`src/rtl/bip_result_framer_pkg.sv`:
```
// Shared constants for the BIP result framer: default widths, frame header
// byte and the transmit FSM state encoding.
package bip_result_framer_pkg;

  localparam int DEF_NB_INSTRUCTION = 16;
  localparam int DEF_NB_ADDR        = 11;
  localparam int DEF_NB_DATA        = 8;

  localparam logic [7:0] DEF_FRAME_HEADER = 8'hA5;

  // Encoding is shared with the host-side command receiver; keep values fixed.
  typedef enum logic [1:0] {
    ST_IDLE  = 2'd0,
    ST_START = 2'd1,
    ST_WAIT  = 2'd2
  } framer_state_e;

  function automatic int bytes_for(input int nb_bits, input int nb_byte);
    return (nb_bits + nb_byte - 1) / nb_byte;
  endfunction

endpackage

```
`src/rtl/bip_result_framer_if.sv`:
```
// Signal bundle between the BIP core / UART transmitter and the result framer.
// The framer uses the slave view; the surrounding top level uses master.
interface bip_result_framer_if
  import bip_result_framer_pkg::*;
#(
  parameter int NB_INSTRUCTION = DEF_NB_INSTRUCTION,
  parameter int NB_ADDR        = DEF_NB_ADDR,
  parameter int NB_DATA        = DEF_NB_DATA
);

  logic                      i_program_done;
  logic [NB_ADDR-1:0]        i_program_counter;
  logic [NB_INSTRUCTION-1:0] i_accumulator;
  logic                      i_tx_done;
  logic                      o_tx_start;
  logic [NB_DATA-1:0]        o_tx_data;
  logic                      o_busy;
  logic                      o_overrun;

  modport slave (
    input  i_program_done,
    input  i_program_counter,
    input  i_accumulator,
    input  i_tx_done,
    output o_tx_start,
    output o_tx_data,
    output o_busy,
    output o_overrun
  );

  modport master (
    output i_program_done,
    output i_program_counter,
    output i_accumulator,
    output i_tx_done,
    input  o_tx_start,
    input  o_tx_data,
    input  o_busy,
    input  o_overrun
  );

endinterface

```
`src/rtl/bip_result_framer_rise_detect.sv`:
```
// Registered rising-edge detector: one-cycle pulse on the first cycle a level
// input is seen high, however long it then stays high.
module bip_result_framer_rise_detect
  import bip_result_framer_pkg::*;
(
  input  logic i_clock,
  input  logic i_reset,
  input  logic i_level,
  output logic o_rise
);

  logic r_level_d;

  always_ff @(posedge i_clock or negedge i_reset) begin
    if (!i_reset) begin
      r_level_d <= 1'b0;
    end else begin
      r_level_d <= i_level;
    end
  end

  assign o_rise = i_level & ~r_level_d;

endmodule

```
`src/rtl/bip_result_framer.sv`:
```
// Frames the BIP final PC and ACC as header, PC bytes, ACC bytes, XOR checksum
// and hands them to the UART one byte at a time with a start/done handshake.
module bip_result_framer
  import bip_result_framer_pkg::*;
#(
  parameter int                  NB_INSTRUCTION = DEF_NB_INSTRUCTION,
  parameter int                  NB_ADDR        = DEF_NB_ADDR,
  parameter int                  NB_DATA        = DEF_NB_DATA,
  parameter logic [NB_DATA-1:0]  FRAME_HEADER   = NB_DATA'(DEF_FRAME_HEADER)
) (
  input  logic                 i_clock,
  input  logic                 i_reset,
  bip_result_framer_if.slave   bus
);

  localparam int NB_PC_BYTES  = bytes_for(NB_ADDR, NB_DATA);
  localparam int NB_ACC_BYTES = bytes_for(NB_INSTRUCTION, NB_DATA);
  localparam int NB_FRAME     = 1 + NB_PC_BYTES + NB_ACC_BYTES + 1;
  localparam int NB_PC_W      = NB_PC_BYTES * NB_DATA;
  localparam int NB_ACC_W     = NB_ACC_BYTES * NB_DATA;
  localparam int NB_PAYLOAD_W = (NB_FRAME - 1) * NB_DATA;
  localparam int IDX_W        = $clog2(NB_FRAME);
  localparam int NB_SLOTS     = 1 << IDX_W;

  localparam logic [IDX_W-1:0] LAST_IDX = IDX_W'(NB_FRAME - 1);

  framer_state_e             r_state;
  framer_state_e             w_state_next;
  logic [IDX_W-1:0]          r_index;
  logic [IDX_W-1:0]          w_index_next;
  logic [NB_ADDR-1:0]        r_pc_snap;
  logic [NB_ADDR-1:0]        w_pc_snap_next;
  logic [NB_INSTRUCTION-1:0] r_acc_snap;
  logic [NB_INSTRUCTION-1:0] w_acc_snap_next;
  logic [NB_DATA-1:0]        r_checksum;
  logic [NB_DATA-1:0]        w_checksum_next;
  logic                      r_overrun;
  logic                      w_overrun_next;

  logic                      w_trigger;
  logic                      w_tx_start;
  logic                      w_busy;
  logic [NB_PAYLOAD_W-1:0]   w_payload;
  logic [NB_DATA-1:0]        w_bytes [NB_SLOTS];
  logic [NB_DATA-1:0]        w_cur_byte;

  bip_result_framer_rise_detect u_done_rise (
    .i_clock (i_clock),
    .i_reset (i_reset),
    .i_level (bus.i_program_done),
    .o_rise  (w_trigger)
  );

  // Fields are zero-extended to whole bytes and sent MSB byte first.
  assign w_payload = {FRAME_HEADER, NB_PC_W'(r_pc_snap), NB_ACC_W'(r_acc_snap)};

  genvar gi;
  generate
    for (gi = 0; gi < NB_FRAME - 1; gi++) begin : g_payload_bytes
      assign w_bytes[gi] = w_payload[(NB_FRAME - 1 - gi) * NB_DATA - 1 -: NB_DATA];
    end
    for (gi = NB_FRAME; gi < NB_SLOTS; gi++) begin : g_unused_slots
      assign w_bytes[gi] = '0;
    end
  endgenerate

  assign w_bytes[NB_FRAME-1] = r_checksum;
  assign w_cur_byte          = w_bytes[r_index];

  always_ff @(posedge i_clock or negedge i_reset) begin
    if (!i_reset) begin
      r_state    <= ST_IDLE;
      r_index    <= '0;
      r_pc_snap  <= '0;
      r_acc_snap <= '0;
      r_checksum <= '0;
      r_overrun  <= 1'b0;
    end else begin
      r_state    <= w_state_next;
      r_index    <= w_index_next;
      r_pc_snap  <= w_pc_snap_next;
      r_acc_snap <= w_acc_snap_next;
      r_checksum <= w_checksum_next;
      r_overrun  <= w_overrun_next;
    end
  end

  always_comb begin
    w_state_next    = r_state;
    w_index_next    = r_index;
    w_pc_snap_next  = r_pc_snap;
    w_acc_snap_next = r_acc_snap;
    w_checksum_next = r_checksum;
    w_tx_start      = 1'b0;
    // Any trigger outside IDLE is lost, including one coinciding with the last done.
    w_overrun_next  = r_overrun | (w_trigger & (r_state != ST_IDLE));

    case (r_state)
      ST_IDLE: begin
        if (w_trigger) begin
          w_pc_snap_next  = bus.i_program_counter;
          w_acc_snap_next = bus.i_accumulator;
          w_index_next    = '0;
          w_checksum_next = '0;
          w_state_next    = ST_START;
        end
      end
      ST_START: begin
        w_tx_start = 1'b1;
        // The checksum byte itself must not fold into the running XOR.
        if (r_index != LAST_IDX) begin
          w_checksum_next = r_checksum ^ w_cur_byte;
        end
        w_state_next = ST_WAIT;
      end
      ST_WAIT: begin
        if (bus.i_tx_done) begin
          if (r_index == LAST_IDX) begin
            w_state_next = ST_IDLE;
          end else begin
            w_index_next = r_index + IDX_W'(1);
            w_state_next = ST_START;
          end
        end
      end
      default: begin
        w_state_next = ST_IDLE;
      end
    endcase
  end

  assign w_busy         = (r_state != ST_IDLE);
  assign bus.o_tx_start = w_tx_start;
  assign bus.o_tx_data  = w_busy ? w_cur_byte : '0;
  assign bus.o_busy     = w_busy;
  assign bus.o_overrun  = r_overrun;

endmodule

```
`src/flat_wrapper.sv`:
```
// flat-port wrapper written by rule: the top's interface ports become plain ports
module bip_result_framer_flat import bip_result_framer_pkg::*;
#(
  parameter int                  NB_INSTRUCTION = DEF_NB_INSTRUCTION,
  parameter int                  NB_ADDR        = DEF_NB_ADDR,
  parameter int                  NB_DATA        = DEF_NB_DATA,
  parameter logic [NB_DATA-1:0]  FRAME_HEADER   = NB_DATA'(DEF_FRAME_HEADER)
)
  (i_clock, i_reset, bus_i_program_done, bus_i_program_counter, bus_i_accumulator, bus_i_tx_done, bus_o_tx_start, bus_o_tx_data, bus_o_busy, bus_o_overrun);
  bip_result_framer_if #(.NB_INSTRUCTION(NB_INSTRUCTION), .NB_ADDR(NB_ADDR), .NB_DATA(NB_DATA)) bus_i ();
  input  logic i_clock;
  input  logic i_reset;
  input wire logic [$bits(bus_i.i_program_done)-1:0] bus_i_program_done;
  input wire logic [$bits(bus_i.i_program_counter)-1:0] bus_i_program_counter;
  input wire logic [$bits(bus_i.i_accumulator)-1:0] bus_i_accumulator;
  input wire logic [$bits(bus_i.i_tx_done)-1:0] bus_i_tx_done;
  output wire logic [$bits(bus_i.o_tx_start)-1:0] bus_o_tx_start;
  output wire logic [$bits(bus_i.o_tx_data)-1:0] bus_o_tx_data;
  output wire logic [$bits(bus_i.o_busy)-1:0] bus_o_busy;
  output wire logic [$bits(bus_i.o_overrun)-1:0] bus_o_overrun;
  assign bus_i.i_program_done = bus_i_program_done;
  assign bus_i.i_program_counter = bus_i_program_counter;
  assign bus_i.i_accumulator = bus_i_accumulator;
  assign bus_i.i_tx_done = bus_i_tx_done;
  assign bus_o_tx_start = bus_i.o_tx_start;
  assign bus_o_tx_data = bus_i.o_tx_data;
  assign bus_o_busy = bus_i.o_busy;
  assign bus_o_overrun = bus_i.o_overrun;
  bip_result_framer #(.NB_INSTRUCTION(NB_INSTRUCTION), .NB_ADDR(NB_ADDR), .NB_DATA(NB_DATA), .FRAME_HEADER(FRAME_HEADER)) u_core (.i_clock(i_clock), .i_reset(i_reset), .bus(bus_i));
endmodule
```
`config.mk`:
```
export PLATFORM = asap7
export DESIGN_NAME = bip_result_framer_flat
export DESIGN_NICKNAME = d
export VERILOG_FILES = /design/src/rtl/bip_result_framer_pkg.sv /design/src/rtl/bip_result_framer_if.sv /design/src/rtl/bip_result_framer_rise_detect.sv /design/src/rtl/bip_result_framer.sv /design/src/flat_wrapper.sv
export SDC_FILE = /design/constraint.sdc
export NUM_CORES = 1
export LEC_CHECK = 0
export BUFFER_PORTS_ARGS = -buffer_cell BUFx2_ASAP7_75t_R
export CAP_MARGIN = 20
export CORE_ASPECT_RATIO = 0.7
export CORE_MARGIN = 1
export CORE_UTILIZATION = 38
export CORNER = BC
export DETAILED_ROUTE_END_ITERATION = 12
export HOLD_SLACK_MARGIN = 2.0
export MAX_ROUTING_LAYER = M5
export PLACE_DENSITY = 0.68
export SKIP_CTS_REPAIR_TIMING = 1
export SYNTH_ARGS = -nofsm -noshare
export SYNTH_HDL_FRONTEND = slang
export SYNTH_SLANG_ARGS = --single-unit
```
`constraint.sdc`:
```
# times in ps, capacitances in fF
create_clock -name i_clock -period 490 [get_ports i_clock]
set_input_delay 24.5 -clock i_clock [delete_from_list [all_inputs] [get_ports i_clock]]
set_output_delay 24.5 -clock i_clock [all_outputs]
set_load 5 [all_outputs]
```
`asap7_excerpts/config.mk`:
```
# Some lines of asap7/config.mk
# The design's config.mk overrides what is set with ?=.
export DONT_USE_CELLS          = *x1p*_ASAP7* *xp*_ASAP7*
export DONT_USE_CELLS          += SDF* ICG*
export MIN_ROUTING_LAYER       ?= M2
export MIN_CLK_ROUTING_LAYER   ?= M4
export MAX_ROUTING_LAYER       ?= M7
```
`asap7_excerpts/tech.lef`:
```
# Some lines of asap7/lef/asap7_tech_1x_201209.lef
LAYER M2
  TYPE ROUTING ;
  DIRECTION HORIZONTAL ;
  WIDTH 0.018 ;
  PITCH 0.045 0.036 ;
END M2
LAYER M3
  TYPE ROUTING ;
  DIRECTION VERTICAL ;
  PITCH 0.036 ;
  WIDTH 0.018 ;
END M3
LAYER M4
  TYPE ROUTING ;
  DIRECTION HORIZONTAL ;
  PITCH 0.048 ;
  WIDTH 0.024 ;
END M4
LAYER M5
  TYPE ROUTING ;
  DIRECTION VERTICAL ;
  PITCH 0.048 ;
  WIDTH 0.024 ;
END M5
LAYER M6
  TYPE ROUTING ;
  DIRECTION HORIZONTAL ;
  PITCH 0.064 ;
  WIDTH 0.032 ;
END M6
LAYER M7
  TYPE ROUTING ;
  DIRECTION VERTICAL ;
  PITCH 0.064 ;
  WIDTH 0.032 ;
  TYPE ROUTING ;
  DIRECTION VERTICAL ;
END M7
# Some lines of asap7/lef/asap7sc7p5t_28_R_1x_220121a.lef
SITE asap7sc7p5t
  CLASS CORE ;
  SIZE 0.054 BY 0.270 ;
END asap7sc7p5t
```
`asap7_excerpts/setRC.tcl`:
```
# Some lines of asap7/setRC.tcl
# kohm/um and fF/um, for estimates until the routed wires are extracted.
set_layer_rc -layer M2 -resistance 4.62311E-02 -capacitance 1.84542E-01
set_layer_rc -layer M3 -resistance 3.63251E-02 -capacitance 1.53955E-01
set_layer_rc -layer M4 -resistance 2.03083E-02 -capacitance 1.89434E-01
set_layer_rc -layer M5 -resistance 1.93005E-02 -capacitance 1.71593E-01
set_layer_rc -layer M6 -resistance 1.18619E-02 -capacitance 1.76146E-01
set_layer_rc -layer M7 -resistance 1.25311E-02 -capacitance 1.47030E-01
set_wire_rc -signal -resistance 3.23151E-02 -capacitance 1.73323E-01
set_wire_rc -clock -resistance 5.13971E-02 -capacitance 1.44549E-01
```
`asap7_excerpts/cells.lib`:
```
/* Parts of the Liberty data used for synthesis and timing (excerpt, values as in the source). It
   holds, for a selection of cell families, the type with the most total area after synthesis of run
   1. Some cells of the worst setup path after synthesis of run 1 are included. Some of that path's
   arcs have their delay table, with only the index points near the path's slews and loads. The
   other tables are samples, cut to their first index points. All files have the units and
   conditions of the first. Other cells, attributes and tables are omitted. */
/* asap7/lib/NLDM/asap7sc7p5t_AO_RVT_FF_nldm_211120.lib.gz */
library (asap7sc7p5t_AO_RVT_FF_nldm_211120) {
  delay_model : table_lookup;
  capacitive_load_unit (1,ff);
  leakage_power_unit : "1pW";
  time_unit : "1ps";
  voltage_unit : "1V";
  nom_temperature : 0;
  nom_voltage : 0.77;
  operating_conditions (PVT_0P77V_0C) {
    process : 1;
    temperature : 0;
    voltage : 0.77;
  }
  cell (AO21x1_ASAP7_75t_R) {
    area : 0.08748;
    leakage_power () {
      value : 82.0151;
    }
    pin (Y) {
      direction : output;
      function : "(A1 * A2) + (B)";
    }
    pin (A1) {
      direction : input;
      capacitance : 0.620008;
      rise_capacitance : 0.620008;
      fall_capacitance : 0.611597;
    }
    pin (A2) {
      direction : input;
      capacitance : 0.634173;
      rise_capacitance : 0.634173;
      fall_capacitance : 0.634001;
    }
    pin (B) {
      direction : input;
      capacitance : 0.634463;
      rise_capacitance : 0.626818;
      fall_capacitance : 0.634463;
    }
  }
}
/* asap7/lib/NLDM/asap7sc7p5t_INVBUF_RVT_FF_nldm_220122.lib.gz */
library (asap7sc7p5t_INVBUF_RVT_FF_nldm_211120) {
  lu_table_template (delay_template_7x7_x1) {
    variable_1 : input_net_transition;
    variable_2 : total_output_net_capacitance;
  }
  cell (BUFx2_ASAP7_75t_R) {
    area : 0.0729;
    pin (Y) {
      direction : output;
      function : "A";
      timing () {
        related_pin : "A";
        timing_sense : positive_unate;
        timing_type : combinational;
        cell_fall (delay_template_7x7_x1) {
          index_1 ("40, 80, 160");
          index_2 ("5.76, 11.52");
          values ( \
            "29.1814, 36.1697", \
            "36.0939, 43.2757", \
            "45.8997, 53.2235" \
          );
        }
      }
    }
    pin (A) {
      direction : input;
      capacitance : 0.577042;
      rise_capacitance : 0.577042;
      fall_capacitance : 0.576706;
    }
  }
}
/* asap7/lib/NLDM/asap7sc7p5t_OA_RVT_FF_nldm_211120.lib.gz */
library (asap7sc7p5t_OA_RVT_FF_nldm_211120) {
  lu_table_template (delay_template_7x7_x1) {
    variable_1 : input_net_transition;
    variable_2 : total_output_net_capacitance;
  }
  cell (OA21x2_ASAP7_75t_R) {
    area : 0.10206;
    pin (Y) {
      direction : output;
      function : "(A1 * B) + (A2 * B)";
      timing () {
        related_pin : "A1";
        timing_sense : positive_unate;
        timing_type : combinational;
        cell_rise (delay_template_7x7_x1) {
          index_1 ("10, 20, 40, 80");
          index_2 ("2.88, 5.76, 11.52");
          values ( \
            "19.8084, 24.1784, 32.1385", \
            "22.6091, 26.9702, 34.9336", \
            "26.8158, 31.2289, 39.2793", \
            "32.3504, 36.7253, 44.8101" \
          );
        }
      }
    }
    pin (A1) {
      direction : input;
      capacitance : 0.618357;
      rise_capacitance : 0.61012;
      fall_capacitance : 0.618357;
    }
    pin (A2) {
      direction : input;
      capacitance : 0.64849;
      rise_capacitance : 0.64849;
      fall_capacitance : 0.648421;
    }
    pin (B) {
      direction : input;
      capacitance : 0.636321;
      rise_capacitance : 0.636321;
      fall_capacitance : 0.629252;
    }
  }
}
/* asap7/lib/NLDM/asap7sc7p5t_SIMPLE_RVT_FF_nldm_211120.lib.gz */
library (asap7sc7p5t_SIMPLE_RVT_FF_nldm_250407) {
  lu_table_template (delay_template_7x7) {
    variable_1 : input_net_transition;
    variable_2 : total_output_net_capacitance;
  }
  cell (NAND2x1_ASAP7_75t_R) {
    area : 0.08748;
    cell_leakage_power : 73.0228;
    leakage_power () {
      value : 73.0228;
    }
    pin (Y) {
      direction : output;
      function : "(!A) + (!B)";
    }
    pin (A) {
      direction : input;
      capacitance : 1.07898;
      rise_capacitance : 1.07898;
      fall_capacitance : 1.04531;
    }
    pin (B) {
      direction : input;
      capacitance : 1.08055;
      rise_capacitance : 1.07894;
      fall_capacitance : 1.08055;
    }
  }
  cell (NOR2x1_ASAP7_75t_R) {
    area : 0.08748;
    cell_leakage_power : 45.8729;
    leakage_power () {
      value : 45.8729;
    }
    pin (Y) {
      direction : output;
      function : "(!A * !B)";
    }
    pin (A) {
      direction : input;
      capacitance : 1.08944;
      rise_capacitance : 1.05275;
      fall_capacitance : 1.08944;
    }
    pin (B) {
      direction : input;
      capacitance : 1.10419;
      rise_capacitance : 1.10419;
      fall_capacitance : 1.10223;
    }
  }
  cell (OR3x1_ASAP7_75t_R) {
    area : 0.08748;
    pin (Y) {
      direction : output;
      function : "(A) + (B) + (C)";
      timing () {
        related_pin : "C";
        timing_sense : positive_unate;
        timing_type : combinational;
        cell_fall (delay_template_7x7) {
          index_1 ("5, 10, 20");
          index_2 ("0.72, 1.44, 2.88");
          values ( \
            "19.7481, 22.3152, 26.5745", \
            "20.6325, 23.1986, 27.4568", \
            "22.3352, 24.8895, 29.1497" \
          );
        }
      }
    }
    pin (A) {
      direction : input;
      capacitance : 0.653695;
      rise_capacitance : 0.653695;
      fall_capacitance : 0.652467;
    }
    pin (B) {
      direction : input;
      capacitance : 0.613187;
      rise_capacitance : 0.60146;
      fall_capacitance : 0.613187;
    }
    pin (C) {
      direction : input;
      capacitance : 0.646268;
      rise_capacitance : 0.633163;
      fall_capacitance : 0.646268;
    }
  }
}
/* asap7/lib/NLDM/asap7sc7p5t_SEQ_RVT_FF_nldm_220123.lib */
library (asap7sc7p5t_SEQ_RVT_FF_nldm_220123) {
  lu_table_template (delay_template_7x7) {
    variable_1 : input_net_transition;
    variable_2 : total_output_net_capacitance;
  }
  power_lut_template (passive_power_template_7x1) {
    variable_1 : input_transition_time;
  }
  cell (DFFASRHQNx1_ASAP7_75t_R) {
    area : 0.37908;
    leakage_power () {
      value : 190.671;
    }
    pin (QN) {
      direction : output;
      function : "IQN";
      timing () {
        related_pin : "CLK";
        timing_sense : non_unate;
        timing_type : rising_edge;
        cell_fall (delay_template_7x7) {
          index_1 ("5, 10");
          index_2 ("2.88, 5.76, 11.52");
          values ( \
            "46.7566, 56.3899, 71.9257", \
            "48.2945, 57.9249, 73.4601" \
          );
        }
      }
    }
    pin (CLK) {
      direction : input;
      capacitance : 0.503152;
      rise_capacitance : 0.503152;
      fall_capacitance : 0.502958;
      internal_power () {
        when : "(!D * !RESETN * !SETN * !QN)";
        rise_power (passive_power_template_7x1) {
          index_1 ("5, 10");
          values ( \
            "0.3345, 0.32966" \
          );
        }
      }
    }
    pin (D) {
      direction : input;
      capacitance : 0.623429;
      rise_capacitance : 0.623429;
      fall_capacitance : 0.620511;
    }
    pin (RESETN) {
      direction : input;
      capacitance : 0.802909;
      rise_capacitance : 0.802909;
      fall_capacitance : 0.800303;
    }
    pin (SETN) {
      direction : input;
      capacitance : 1.16446;
      rise_capacitance : 1.16211;
      fall_capacitance : 1.16446;
    }
    ff (IQN,IQNN) {
      clear : "!SETN";
      clocked_on : "CLK";
      next_state : "!D";
      preset : "!RESETN";
    }
  }
}
```
Cells and area after synthesis of run 1, for the excerpt's cell types
instances and area
  cell                           number  area of all instances (µm²)
  DFFASRHQNx1                    42      15.921
  AO21x1                         34      2.974
  NOR2x1                         26      2.274
  NAND2x1                        21      1.837
  OA21x2                         10      1.021
  OR3x1                          9       0.787
  BUFx2                          5       0.364
  types not in the excerpt (22)  92      9.244
  all cells                      239     34.423

Slew, load and delay along the worst setup path after synthesis of run 1
No wires, ideal clock.

start of the path
  kind = register to output
  clock arrival at the launching flip-flop = 0.0 ps

arc by arc
  cell         timing arc  transitions   input slew (ps)  fanout  load capacitance (fF)  cell delay (ps)  output arrival (ps)
  DFFASRHQNx1  CLK to QN   rise to fall  0.0              8       6.62                   57.2             57.2
  BUFx2        A to Y      fall to fall  44.4             10      6.44                   30.8             87.9
  OR3x1        C to Y      fall to fall  19.9             1       1.24                   24.2             112.1
  AOI21x1      A1 to Y     fall to rise  11.2             3       2.39                   12.8             124.9
  OA21x2       A1 to Y     rise to rise  20.2             1       5.00                   25.9             150.8

end of the path
  arrival = 150.8 ps
  data required time = 465.5 ps
  path slack = 314.7 ps

==> results of run 1 <==
path summary, 6_finish.rpt:
check | start | to | slack [ps] | depth (start not counted)
max reg2reg | u_core.r_state[1] | u_core.r_pc_snap[8] | 226 | 5
min | bus_i_accumulator[2] | u_core.r_acc_snap[2] | 4 | 3
min in group asynchronous | i_reset | u_core.r_acc_snap[7] | 4 | 1
max | u_core.r_index[0] | bus_o_tx_data[2] | 173 | 5
max in group asynchronous | i_reset | u_core.r_pc_snap[8] | 456 | 1
min reg2reg | u_core.bus.o_overrun | u_core.bus.o_overrun | 48 | 2
worst min-delay path, cell delays in order:
cell and delay, ps:
BUFx2_ASAP7_75t_R 10, AND2x2_ASAP7_75t_R 13, AO21x1_ASAP7_75t_R 12
metal layers:
metal,wire [um],global-route usage [%]
M7,0,-
M3,292,10.5
M5,19,1.92
M2,308,16.8
M6,0,-
M4,58,2.45
power by group through the flow:
stage | clock network, mW | registers (mW) | logic (mW)
5_1_grt | 0.0754 | 0.292 | 0.370
4_1_cts | 0.0715 | 0.288 | 0.350
2_1_floorplan | 0 | 0.259 | 0.352
3_5_place_dp | 0 | 0.291 | 0.349
6_report | 0.0698 | 0.287 | 0.353
3_3_place_gp | 0 | 0.291 | 0.345
stage by stage:
stage	instances	worst slack [ps]	hold slack (ps)	power [mW]
3_5_place_dp	364	222	27.9	0.640
4_1_cts	371	175	-19.1	0.709
2_1_floorplan	280	315	7.60	0.611
5_1_grt	394	164	2.42	0.737
3_3_place_gp	364	226	27.9	0.636
6_report	394	173	3.89	0.710
placed cells by master, fill, tap and decap left out, types with 2 or more instances in the layout:
master,n
NAND2x1_ASAP7_75t_R,21
AND2x4_ASAP7_75t_R,2
AND5x1_ASAP7_75t_R,2
AO21x2_ASAP7_75t_R,4
AOI21x1_ASAP7_75t_R,10
INVx1_ASAP7_75t_R,12
DFFASRHQNx1_ASAP7_75t_R,42
OA21x2_ASAP7_75t_R,10
AND2x2_ASAP7_75t_R,16
BUFx2_ASAP7_75t_R,66
TIEHIx1_ASAP7_75t_R,42
AO21x1_ASAP7_75t_R,34
AND3x1_ASAP7_75t_R,8
BUFx4_ASAP7_75t_R,5
OAI21x1_ASAP7_75t_R,4
INVx4_ASAP7_75t_R,2
AO33x2_ASAP7_75t_R,3
OR3x1_ASAP7_75t_R,9
OA211x2_ASAP7_75t_R,11
NOR2x1_ASAP7_75t_R,26
cell families after synthesis:
logic type      after synthesis  synth area share (%)
compound gates               77                  23.0
buf+inv                      31                  7.54
flops                        42                  46.3
other cells                   1                 0.127
simple gates                 88                  23.1
synthesized netlist by cell type:
| master | count |
|---|---|
| OR4x1_ASAP7_75t_R | 1 |
| OA211x2_ASAP7_75t_R | 11 |
| BUFx4f_ASAP7_75t_R | 1 |
| BUFx2_ASAP7_75t_R | 5 |
| AND4x1_ASAP7_75t_R | 1 |
| INVx4_ASAP7_75t_R | 2 |
| DFFASRHQNx1_ASAP7_75t_R | 42 |
| NAND2x1_ASAP7_75t_R | 21 |
| OR3x1_ASAP7_75t_R | 9 |
| TIEHIx1_ASAP7_75t_R | 1 |
| AND2x4_ASAP7_75t_R | 2 |
| AND3x1_ASAP7_75t_R | 8 |
| NAND2x2_ASAP7_75t_R | 1 |
| INVx1_ASAP7_75t_R | 12 |
| AO21x1_ASAP7_75t_R | 34 |
| OA21x2_ASAP7_75t_R | 10 |
| AND5x1_ASAP7_75t_R | 2 |
| BUFx3_ASAP7_75t_R | 4 |
| OAI22x1_ASAP7_75t_R | 1 |
| AOI21x1_ASAP7_75t_R | 10 |
| NOR2x1_ASAP7_75t_R | 26 |
| BUFx6f_ASAP7_75t_R | 5 |
| INVx3_ASAP7_75t_R | 1 |
| OAI21x1_ASAP7_75t_R | 4 |
| AO33x2_ASAP7_75t_R | 3 |
| AO21x2_ASAP7_75t_R | 4 |
| OR2x2_ASAP7_75t_R | 1 |
| AND2x2_ASAP7_75t_R | 16 |
| BUFx12f_ASAP7_75t_R | 1 |
state kept, by name, indices dropped and copies added, names as in the netlist:
signal and count:
u_core.r_state 2, u_core.bus.o_overrun 1, u_core.r_checksum 8, u_core.r_acc_snap 16
u_core.r_index 3, u_core.r_pc_snap 11, u_core.u_done_rise.r_level_d 1
cell type report:
class	count	area, sq um
fill	465	47.3
sequential	42	15.9
multi-input combinational	165	15.9
timing repair buffer	65	4.75
tie	42	1.84
tap	58	1.69
inverter	15	0.773
clock buffer	7	0.656
==> results by stage, run 1 <==
Run status:
- The run finished with clean final reports.

Logic synthesis:
- Sequential cells were found to cover 46.3% of the synthesized design area.
- The most area-hungry cell type in the Yosys netlist is DFFASRHQNx1_ASAP7_75t_R.
- Each instance of the synthesized netlist takes up on average 0.144 sq um.
- The number of warning messages in the yosys log is 1.
- The proportion of netlist area held by the largest area contributor is 46.3%.
- The number of distinct library cell variants in the gate-level netlist after synthesis is 29.
- The synthesized design contains 42 register bits.
- After technology mapping, the gate count stands at between 200 and 250.
- Ranked by total cell area, the synthesized netlist is headed by DFFASRHQNx1_ASAP7_75t_R (46%), AO21x1_ASAP7_75t_R (8.6%), NOR2x1_ASAP7_75t_R (6.6%).
- The synthesized cell area is approximately 34 sq um.

Timing:
- For the final routed database, the setup TNS stands at 0 ps.
- Setup repair after global routing left no endpoint under its margin.
- The final clock period utilization by the worst path is 64.7%.
- In this run the tightest slew margin relative to its limit is 45.6%.
- The max-slew violation count is 0.
- For the pin with the worst max-slew slack, the measured transition is 174 ps.
- The final-report setup violation count is 0.
- Subtracting the final worst setup slack from the clock period gives approximately 320 ps.
- The number of failing hold endpoints at the final stage is 0.
- The post-route clock skew is 2.96 ps.
- Timing would allow up to 3.15 GHz.

CTS:
- Clock-pin slew was measured on the worst setup and hold paths at 18 ps.
- The depth of the CTS H-tree is 2.
- Clock latency on the worst-skew pair, taken at its later pin, is 43 ps.
- TritonCTS built the clock tree.
- The count of clock tree sinks is 42.
- The CTS buffer count is 5.
- The longest clock path from root to sink contains 2 buffers.
- The tree is rooted in a BUFx4_ASAP7_75t_R.

Power and ir drop:
- Summed over all nets, the switching power comes to 0.295 mW.
- Per report_power, the combinational group accounts for 49.7% of the total.
- The share of total power dissipated in sequential elements is around two fifths.
- The internal portion of the total power is 0.415 mW.
- The leakage component of the power is 20.0 nW.
- In this run, the clock network consumes under 10% of the power.
- The switching power as a share of total power is 41.5%.
- For this design the ratio of total power to cell area is around 17,000 mW/mm^2.
- Across the VDD grid, the largest voltage drop is 0.00282 V.

Layout:
- With fillers left out, the area of the finished cells amounts to 41.5 sq um.
- The final antenna diode count is 0.
- The fraction of layout cells with a size suffix above 1 is 36.6%.
- After the last flow step, the layout net total stands at 367.
- The area added between synthesis and finish is 20.5%.
- The post-layout utilization of the core is 46.7%.

Critical path:
- The signal on the critical path passes through INVx4 > OR3x1 > OA211x2 > OA21x2 > BUFx2.
- The data arrival time of the critical path is 293 ps.
- The cell with the biggest individual delay on the critical path is DFFASRHQNx1_ASAP7_75t_R.
- At the worst endpoint, the required time is 466 ps.
- The path type of the worst setup path is reg2out.
- The maximum single-stage delay on the critical path is roughly 110 ps.
- The category of the worst setup path launch point is a flop.
- The worst setup path is captured at an output pin.
- The critical path contains buffers and inverters numbering 2 combined.
- The top cell family by delay on the critical path is flip-flops.
- The largest fanout of any net on the critical path is 27.

Placed design:
- The quantity of I/O buffers inserted on ports is 41.
- The routability-driven placement congestion ratio is 0.564.
- The half-perimeter wire length after placement is 490 um.
- The placement-stage cell area is 39.2 sq um.

Floorplan:
- For this configuration, the core starts out at a cell density of 38.8%.
- For this design the top-level I/O count stands at 42.
- The die covers roughly 130 sq um.
- The chip height is 9.96 um.
- The horizontal die dimension is 13.4 um.
- The count of standard-cell rows is 29.
- The area of the core is roughly 90 sq um.

GRT:
- The via count of the first global-routing pass is 2,131.
- The first global-routing pass estimated 1.07 mm of wire.
- The remaining global-route overflow is 0.
- Entering global routing, the biggest net connects 43 pins.
- The overall routing resource usage is 8.34%.

Detailed routing:
- After the first detailed-routing iteration, the DRC count stood at 55.
- In the routed layout, each cell is associated on average with a via count of 6.29.
- The length of the first detailed-routing pass in iterations is 4.
- After detailed routing, the average wire length per cell comes to 1.72 um.
- The routed via count is 2,480.
- Once detail routing completed, the nets flagged for antenna violations numbered 0.
- For this run, design rule violations remaining after detail routing come to 0.
- Summed over all layers, the routed wires come to 679 um.

Hold path:
- The worst min-delay path class is in2reg.

Run:
- The number of max-cap violations is 0.
Note: power is estimated with default switching activity, not from simulation.
==> run 2: changes to the inputs <==
--- a/config.mk
+++ b/config.mk
@@ -14,7 +14,7 @@
 export DETAILED_ROUTE_END_ITERATION = 12
 export HOLD_SLACK_MARGIN = 2.0
 export MAX_ROUTING_LAYER = M5
-export PLACE_DENSITY = 0.68
+export PLACE_DENSITY = 0.7
 export SKIP_CTS_REPAIR_TIMING = 1
 export SYNTH_ARGS = -nofsm -noshare
 export SYNTH_HDL_FRONTEND = slang
==> constraint.sdc (replaced) <==
# times in ps, capacitances in fF
create_clock -name i_clock -period 255 [get_ports i_clock]
set_input_delay 12.75 -clock i_clock [delete_from_list [all_inputs] [get_ports i_clock]]
set_output_delay 12.75 -clock i_clock [all_outputs]
set_load 5 [all_outputs]
==> run 2 against run 1 <==
Utilization grew 3.3 points. First-iteration DRC count shrank 20%. Largest power group unchanged. Non-clock buffer count grew 35. Critical path depth is the same. Total power grew 100%. Largest cell class unchanged. Register-to-register slack lost 180 ps. Global-route usage grew 0.30 points. The run now ends with hold timing unresolved. Combinational power grew 100%.
==> results by stage, run 2 (same netlist as run 1, synthesis figures left out) <==
Floorplan:
- The chip height was 9.96 um (unchanged).
- The count of standard-cell rows came to 29 (unchanged).
- The starting density of the core came to 38.8% (unchanged).
- The floorplan die area came to 133 sq um (unchanged).
- The area of the core came to 88.8 sq um (unchanged).
- The horizontal die dimension came to 13.4 um (unchanged).
- The I/O pin count came to 42 (unchanged).

CTS:
- The count of clock tree sinks is 42 (unchanged).
- The clock-pin slew reported for the worst setup and hold paths after clock tree synthesis came to 20 ps (about the same).
- The root buffer cell chosen for the clock tree is BUFx4_ASAP7_75t_R.
- The source-to-sink clock delay at the later pin of the worst-skew pair is 43 ps (about the same).
- The maximum root-to-sink buffer count came to 2 (unchanged).
- The depth of the CTS H-tree is 2 (unchanged).
- The CTS buffer count is 5 (unchanged).
- TritonCTS built the clock tree.

Layout:
- Leaving out fill and tap cells, the most frequent cells in the layout are BUFx2_ASAP7_75t_R (95), DFFASRHQNx1_ASAP7_75t_R (42), TIEHIx1_ASAP7_75t_R (42), AO21x1_ASAP7_75t_R (34), NOR2x1_ASAP7_75t_R (26).
- The final design instance area without fill is 44.5 sq um (+7.1%).
- The layout net count is 402 (+9.5%).
- The fraction of layout cells with a size suffix above 1 is 42.7% (+6.1 points).
- The number of flip-flops in the largest register is 16 (unchanged).
- The number of inserted filler cells in the final layout is 476 (+2.4%).
- The largest registers in the layout are u_core.r_acc_snap: 16 flops, u_core.r_pc_snap: 11 flops, u_core.r_checksum: 8 flops.
- The area added between synthesis and finish is 29.1%.
- Leaving out fill and tap cells, the most frequent cell in the layout is BUFx2_ASAP7_75t_R.
- The final antenna diode count is 0 (unchanged).
- The post-layout utilization of the core was 50.1% (+3.3 points).
- The register with the most flip-flops in the final layout is u_core.r_acc_snap.

Detailed routing:
- The detailed router's first-iteration violation count came to 44 (-20%).
- The number of vias per cell came to 6.14 (-2.4%).
- The remaining number of nets flagged by the antenna check after routing is 0 (unchanged).
- The length of the first detailed-routing pass in iterations is 3 (-1).
- The routed via count is 2,642 (+6.5%).
- The routed length per placed instance is 1.69 um (-2.2%).
- The number of remaining DRC errors came to 0 (unchanged).
- The routed wire length is 725 um (+6.8%).

Power and ir drop:
- The part of the power in registers is 36.9% (-3.6 points).
- The leakage component of the power is 22.1 nW (+10%).
- The clock power share is 12.5% (+2.7 points).
- The total internal power is 0.844 mW (+100%).
- The areal power density over the cells is 32,100 mW/mm^2 (+88%).
- The switching power as a share of total power came to 40.8% (-0.74 points).
- The part of the power in combinational logic came to 50.6% (+0.9 points).
- The largest vdd supply drop is 0.00591 V (+110%).
- The switching power summed over all nets is 0.582 mW (+97%).
- The total power is 1.43 mW (+100%).

Run status:
- The flow ran to the end, but the final reports show violations.
- The checks that failed: hold timing.

Critical path:
- The critical path goes through INVx4 > OR3x1 > OA211x2 > OA21x2 > BUFx2.
- The critical path is of the reg2out type.
- Among cell families on the critical path, the largest total delay comes from flip-flops.
- The required time of the critical path is 242 ps (-223 ps).
- The worst path buffer plus inverter count was 2 (unchanged).
- The data arrival time of the critical path is 233 ps (-60 ps).
- The category of the worst setup path launch point is a flop.
- On the critical path, the stage with the largest delay is an instance of DFFASRHQNx1_ASAP7_75t_R.
- The type of element capturing the critical path is an output pin.
- The largest fanout of any net on the critical path is 17 (-37%).
- The maximum single-stage delay on the critical path is 71 ps (-40 ps).

Placed design:
- The placement-stage cell area is 39.5 sq um (+0.89%).
- The routability-driven placement congestion ratio was 0.570 (+1.0%).
- The half-perimeter wire length after placement is 513 um (+4.7%).
- The quantity of I/O buffers inserted on ports came to 41 (unchanged).

Timing:
- The transition time at the pin with the least slew margin is 146 ps (-28.3 ps).
- The worst slew slack as a fraction of its limit came to 54.4% (+8.8 points).
- The final-report setup violation count is 0 (unchanged).
- The minimum clock period after layout is about 250 ps.
- Setup repair after global routing left no endpoint under its margin.
- The max-slew violation count is 0 (unchanged).
- The final clock period utilization by the worst path is 96.3%.
- The number of failing hold endpoints at the final stage came to 1 (+1).
- The final total negative setup slack came to 0 ps (unchanged).
- The worst hold slack is -0.103 ps (-3.99 ps).
- Derived from the worst setup path, the maximum achievable clock frequency is 4.07 GHz.
- The post-route clock skew came to 2.71 ps (-0.253 ps).

GRT:
- The overall routing resource usage is 8.65% (+0.30 points).
- The global-route wire length before repair is 1.13 mm (+5.6%).
- The maximum number of pins on one net before global-route repair is 43 (unchanged).
- The via count of the first global-routing pass was 2,247 (+5.4%).
- The remaining global-route overflow is 0 (unchanged).

Hold path:
- In this run the worst hold path is classified as in2async.

Run:
- The number of max-cap violations was 0 (unchanged).
==> run 2: final timing paths <==
path / from / to / slack [ps] / cells past startpoint
min reg2reg: u_core.bus.o_overrun / u_core.bus.o_overrun / 46 / 2
max reg2reg: u_core.r_state[1] / u_core.r_pc_snap[5] / 42 / 5
min in group i_clock: bus_i_program_counter[2] / u_core.r_pc_snap[2] / 3 / 4
max: u_core.r_index[0] / bus_o_tx_data[0] / 9 / 5
min: i_reset / u_core.bus.o_overrun / -0.1 / 2
max in group asynchronous: i_reset / u_core.r_acc_snap[7] / 200 / 3
==> run 2: per-layer routing <==
metal / routed length, um / global-route usage (%)
M4: 63 / 2.09
M7: 0 / -
M5: 12 / 1.25
M6: 0 / -
M2: 325 / 18.6
M3: 324 / 10.8
==> run 2: stage by stage <==
stage | std cells | worst slack, ps | hold slack, ps
2_1_floorplan | 280 | 81.6 | -4.15
3_3_place_gp | 368 | 57.0 | 16.3
3_5_place_dp | 368 | 51.9 | 16.1
4_1_cts | 376 | 9.17 | -31.3
5_1_grt | 430 | 3.06 | 2.93
6_report | 430 | 9.43 | -0.103
==> run 2: layout make-up <==
cell class              count  area, sq um  area share [%]
flip-flops and latches     42         15.9            35.8
multi-input cells         165         15.9            35.7
repair buffers            100         7.36            16.6
tie cells                  42         1.84            4.13
well taps                  58         1.69            3.80
clock buffers               7        0.919            2.07
inverters                  15        0.773            1.74
clock inverters             1       0.0875           0.197
==> run 2: worst reg2reg max path, stage delays in order, from the launching register on <==
cell and delay, ps:
DFFASRHQNx1_ASAP7_75t_R 65, NAND2x2_ASAP7_75t_R 31, NOR2x1_ASAP7_75t_R 22, BUFx3_ASAP7_75t_R 34, NOR2x1_ASAP7_75t_R 34, AO21x1_ASAP7_75t_R 14
==> run 2: power by group through the flow <==
| stage | Combinational (mW) | Sequential (mW) | Clock, mW |
|---|---|---|---|
| 2_1_floorplan | 0.675 | 0.498 | 0 |
| 3_3_place_gp | 0.697 | 0.531 | 0 |
| 3_5_place_dp | 0.702 | 0.534 | 0 |
| 4_1_cts | 0.704 | 0.527 | 0.181 |
| 5_1_grt | 0.754 | 0.535 | 0.188 |
| 6_report | 0.721 | 0.526 | 0.178 |
==> run 3: changes to the inputs <==
--- a/config.mk
+++ b/config.mk
@@ -9,12 +9,12 @@
 export CAP_MARGIN = 20
 export CORE_ASPECT_RATIO = 0.7
 export CORE_MARGIN = 1
-export CORE_UTILIZATION = 38
+export CORE_UTILIZATION = 45
 export CORNER = BC
 export DETAILED_ROUTE_END_ITERATION = 12
 export HOLD_SLACK_MARGIN = 2.0
 export MAX_ROUTING_LAYER = M5
-export PLACE_DENSITY = 0.7
+export PLACE_DENSITY = 0.79
 export SKIP_CTS_REPAIR_TIMING = 1
 export SYNTH_ARGS = -nofsm -noshare
 export SYNTH_HDL_FRONTEND = slang
==> run 3 against run 2 <==
Fmax is 0.73% higher. Clock-buffer cell count stayed put. Non-clock buffer count is 3 lower. Via count is 0.34% higher. Largest cell class unchanged. The run now ends clean. Clock skew is 1.1 ps higher. Highest routed layer unchanged. Cell count is 2.1% lower. Die area is 13% lower. Cell area is 1.8% lower.
==> results by stage, run 3 (same netlist as run 1, synthesis figures left out) <==
Timing:
- The final total negative setup slack is 0 ps (unchanged).
- The transition time at the pin with the least slew margin is 140 ps (-5.28 ps).
- The fmax is 4.10 GHz (+0.73%).
- The final-report setup violation count is 0 (unchanged).
- The worst hold slack is 5.25 ps (+5.36 ps).
- The number of failing hold endpoints at the final stage is 0 (-1).
- Setup repair after global routing left no endpoint under its margin.
- The minimum clock period after layout is 244 ps (-1.77 ps).
- The worst slew slack as a fraction of its limit was 56.1% (+1.6 points).
- The max-slew violation count is 0 (unchanged).
- The post-route clock skew came to 3.83 ps (+1.13 ps).
- The final clock period utilization by the worst path came to 95.6% (-0.69 points).

GRT:
- The maximum number of pins on one net before global-route repair was 43 (unchanged).
- The remaining global-route overflow was 0 (unchanged).
- The via count of the first global-routing pass was 2,173 (-3.3%).
- The global-route wire length before repair came to 1.04 mm (-7.8%).
- The overall routing resource usage was 9.12% (+0.47 points).

Floorplan:
- The horizontal die dimension was 12.5 um (-6.9%).
- The area of the core is 73.2 sq um (-18%).
- The floorplan die area is 116 sq um (-13%).
- The chip height is 9.32 um (-6.5%).
- The I/O pin count is 42 (unchanged).
- The starting density of the core is 47.1% (+8.3 points).
- The count of standard-cell rows is 26 (-10%).

Layout:
- The final design instance area without fill is 43.7 sq um (-1.8%).
- The leading cell type in the layout, fill and taps excluded is BUFx2_ASAP7_75t_R.
- The fraction of layout cells with a size suffix above 1 is 42.3% (-0.47 points).
- The layout net count is 399 (-0.75%).
- The multi-input logic area was 15.9 sq um (unchanged).
- The number of inserted filler cells in the final layout is 389 (-18%).
- The number of flip-flops in the largest register came to 16 (unchanged).
- The post-layout utilization of the core is 59.7% (+9.6 points).
- Leaving out fill and tap cells, the most frequent cells in the layout are BUFx2_ASAP7_75t_R (101), DFFASRHQNx1_ASAP7_75t_R (42), TIEHIx1_ASAP7_75t_R (42), AO21x1_ASAP7_75t_R (34), NOR2x1_ASAP7_75t_R (26).
- The final antenna diode count came to 0 (unchanged).
- The register area came to 15.9 sq um (unchanged).
- The register with the most flip-flops in the final layout is u_core.r_acc_snap.
- Relative to the synthesized area, the layout overhead comes to 26.9%.
- The largest registers in the layout are u_core.r_acc_snap: 16 flops, u_core.r_pc_snap: 11 flops, u_core.r_checksum: 8 flops.

CTS:
- The CTS buffer count is 5 (unchanged).
- The count of clock tree sinks is 42 (unchanged).
- The maximum root-to-sink buffer count is 2 (unchanged).
- The source-to-sink clock delay at the later pin of the worst-skew pair was 40 ps (-3 ps).
- The clock-pin slew reported for the worst setup and hold paths after clock tree synthesis was 28 ps (+8 ps).
- The depth of the CTS H-tree is 2 (unchanged).
- The clock root buffer is BUFx2_ASAP7_75t_R.
- The TritonCTS clock tree is built.

Hold path:
- The worst min-delay path class is in2async.

Placed design:
- The half-perimeter wire length after placement came to 483 um (-6.0%).
- The routability-driven placement congestion ratio came to 0.598 (+4.9%).
- The quantity of I/O buffers inserted on ports was 41 (unchanged).
- The placement-stage cell area came to 39.2 sq um (-0.74%).

Critical path:
- The worst register-to-register path ends at u_core.r_acc_snap[2].
- The worst setup path is launched from a flop.
- The worst reg2reg path depth is 5 (unchanged).
- The worst setup path is captured at an output pin.
- The data arrival time of the critical path came to 231 ps (-2 ps).
- In this run the critical register-to-register path is launched from u_core.r_state[1].
- The largest fanout of any net on the critical path is 24 (+7).
- The required time of the critical path is 242 ps (about the same).
- The flop-to-flop setup slack came to 31 ps (-12 ps).
- The path type of the worst setup path is reg2out.

Detailed routing:
- The number of vias per cell is 6.30 (+2.5%).
- The number of remaining DRC errors came to 0 (unchanged).
- The remaining number of nets flagged by the antenna check after routing is 0 (unchanged).
- The routed via count came to 2,651 (+0.34%).
- The length of the first detailed-routing pass in iterations is 3 (unchanged).
- The detailed router's first-iteration violation count was 53 (+20%).
- The routed wire length is 690 um (-4.8%).
- The routed length per placed instance is 1.64 um (-2.8%).

Power and ir drop:
- The areal power density over the cells came to 31,100 mW/mm^2 (-2.9%).
- The largest vdd supply drop is 0.0104 V (+76%).
- The total power is 1.36 mW (-4.6%).
- The leakage component of the power is 21.5 nW (-2.6%).

Run:
- The number of max-cap violations is 0 (unchanged).

Run status:
- The flow ran to the end, and the final reports show no timing, DRC or antenna violations.
-- run 3: cell count changes in the layout (fill, tap and decap cells not counted), sizes merged --
| cell | change |
|---|---|
| BUF | -3 |
-- run 3: area by class of cell --
| cell class | instances | share of cell area, % |
|---|---|---|
| Inverter | 15 | 1.77 |
| Multi-Input combinational cell | 165 | 36.3 |
| Clock buffer | 7 | 1.17 |
| Sequential cell | 42 | 36.5 |
| Clock inverter | 1 | 0.167 |
| Tie cell | 42 | 4.21 |
| Timing Repair Buffer | 97 | 16.4 |
| Tap cell | 52 | 3.47 |
-- run 3: stage by stage --
step                setup slack, ps  instances
floorplan                      81.6        280
global placement               49.2        360
detailed placement             41.5        360
CTS                            11.6        368
global route                  0.120        421
finish                         11.2        421
-- run 3: worst max-delay path, stage by stage (launching register included) --
cell and delay [ps]:
DFFASRHQNx1_ASAP7_75t_R 60, BUFx3_ASAP7_75t_R 37, NAND2x1_ASAP7_75t_R 17, OA211x2_ASAP7_75t_R 22, OAI22x1_ASAP7_75t_R 14, AOI21x1_ASAP7_75t_R 14, BUFx2_ASAP7_75t_R 22
-- run 3: worst max path at each step --
stage,slack (ps),start,depth (start not counted),end
final,11,u_core.r_index[0],6,bus_o_tx_data[1]
after global routing,0.1,u_core.r_index[0],6,bus_o_tx_data[1]
after detailed placement,41,u_core.r_state[1],5,u_core.r_acc_snap[2]
after floorplan,82,u_core.r_index[1],5,u_core.r_checksum[1]
after CTS,12,u_core.r_index[0],6,bus_o_tx_data[1]
after global placement,49,u_core.r_state[1],5,u_core.r_acc_snap[9]
-- run 3: metal layers --
metal	wire, um	share of wire, %	vias up	track usage (%)
M7	0	0	-	-
M6	0	0	0	-
M5	11	1.6	0	1.59
M4	76	11	19	2.55
M3	297	43	177	10.9
M2	305	44	1430	19.9
M1	-	-	1025	-
-- run 3: power by group --
part,internal [mW],switching [mW],leakage (nW),total [mW]
Combinational,0.343,0.379,16.4,0.721
Sequential,0.402,0.117,4.74,0.519
Clock,0.0388,0.0806,0.353,0.119
Total,0.784,0.576,21.5,1.36
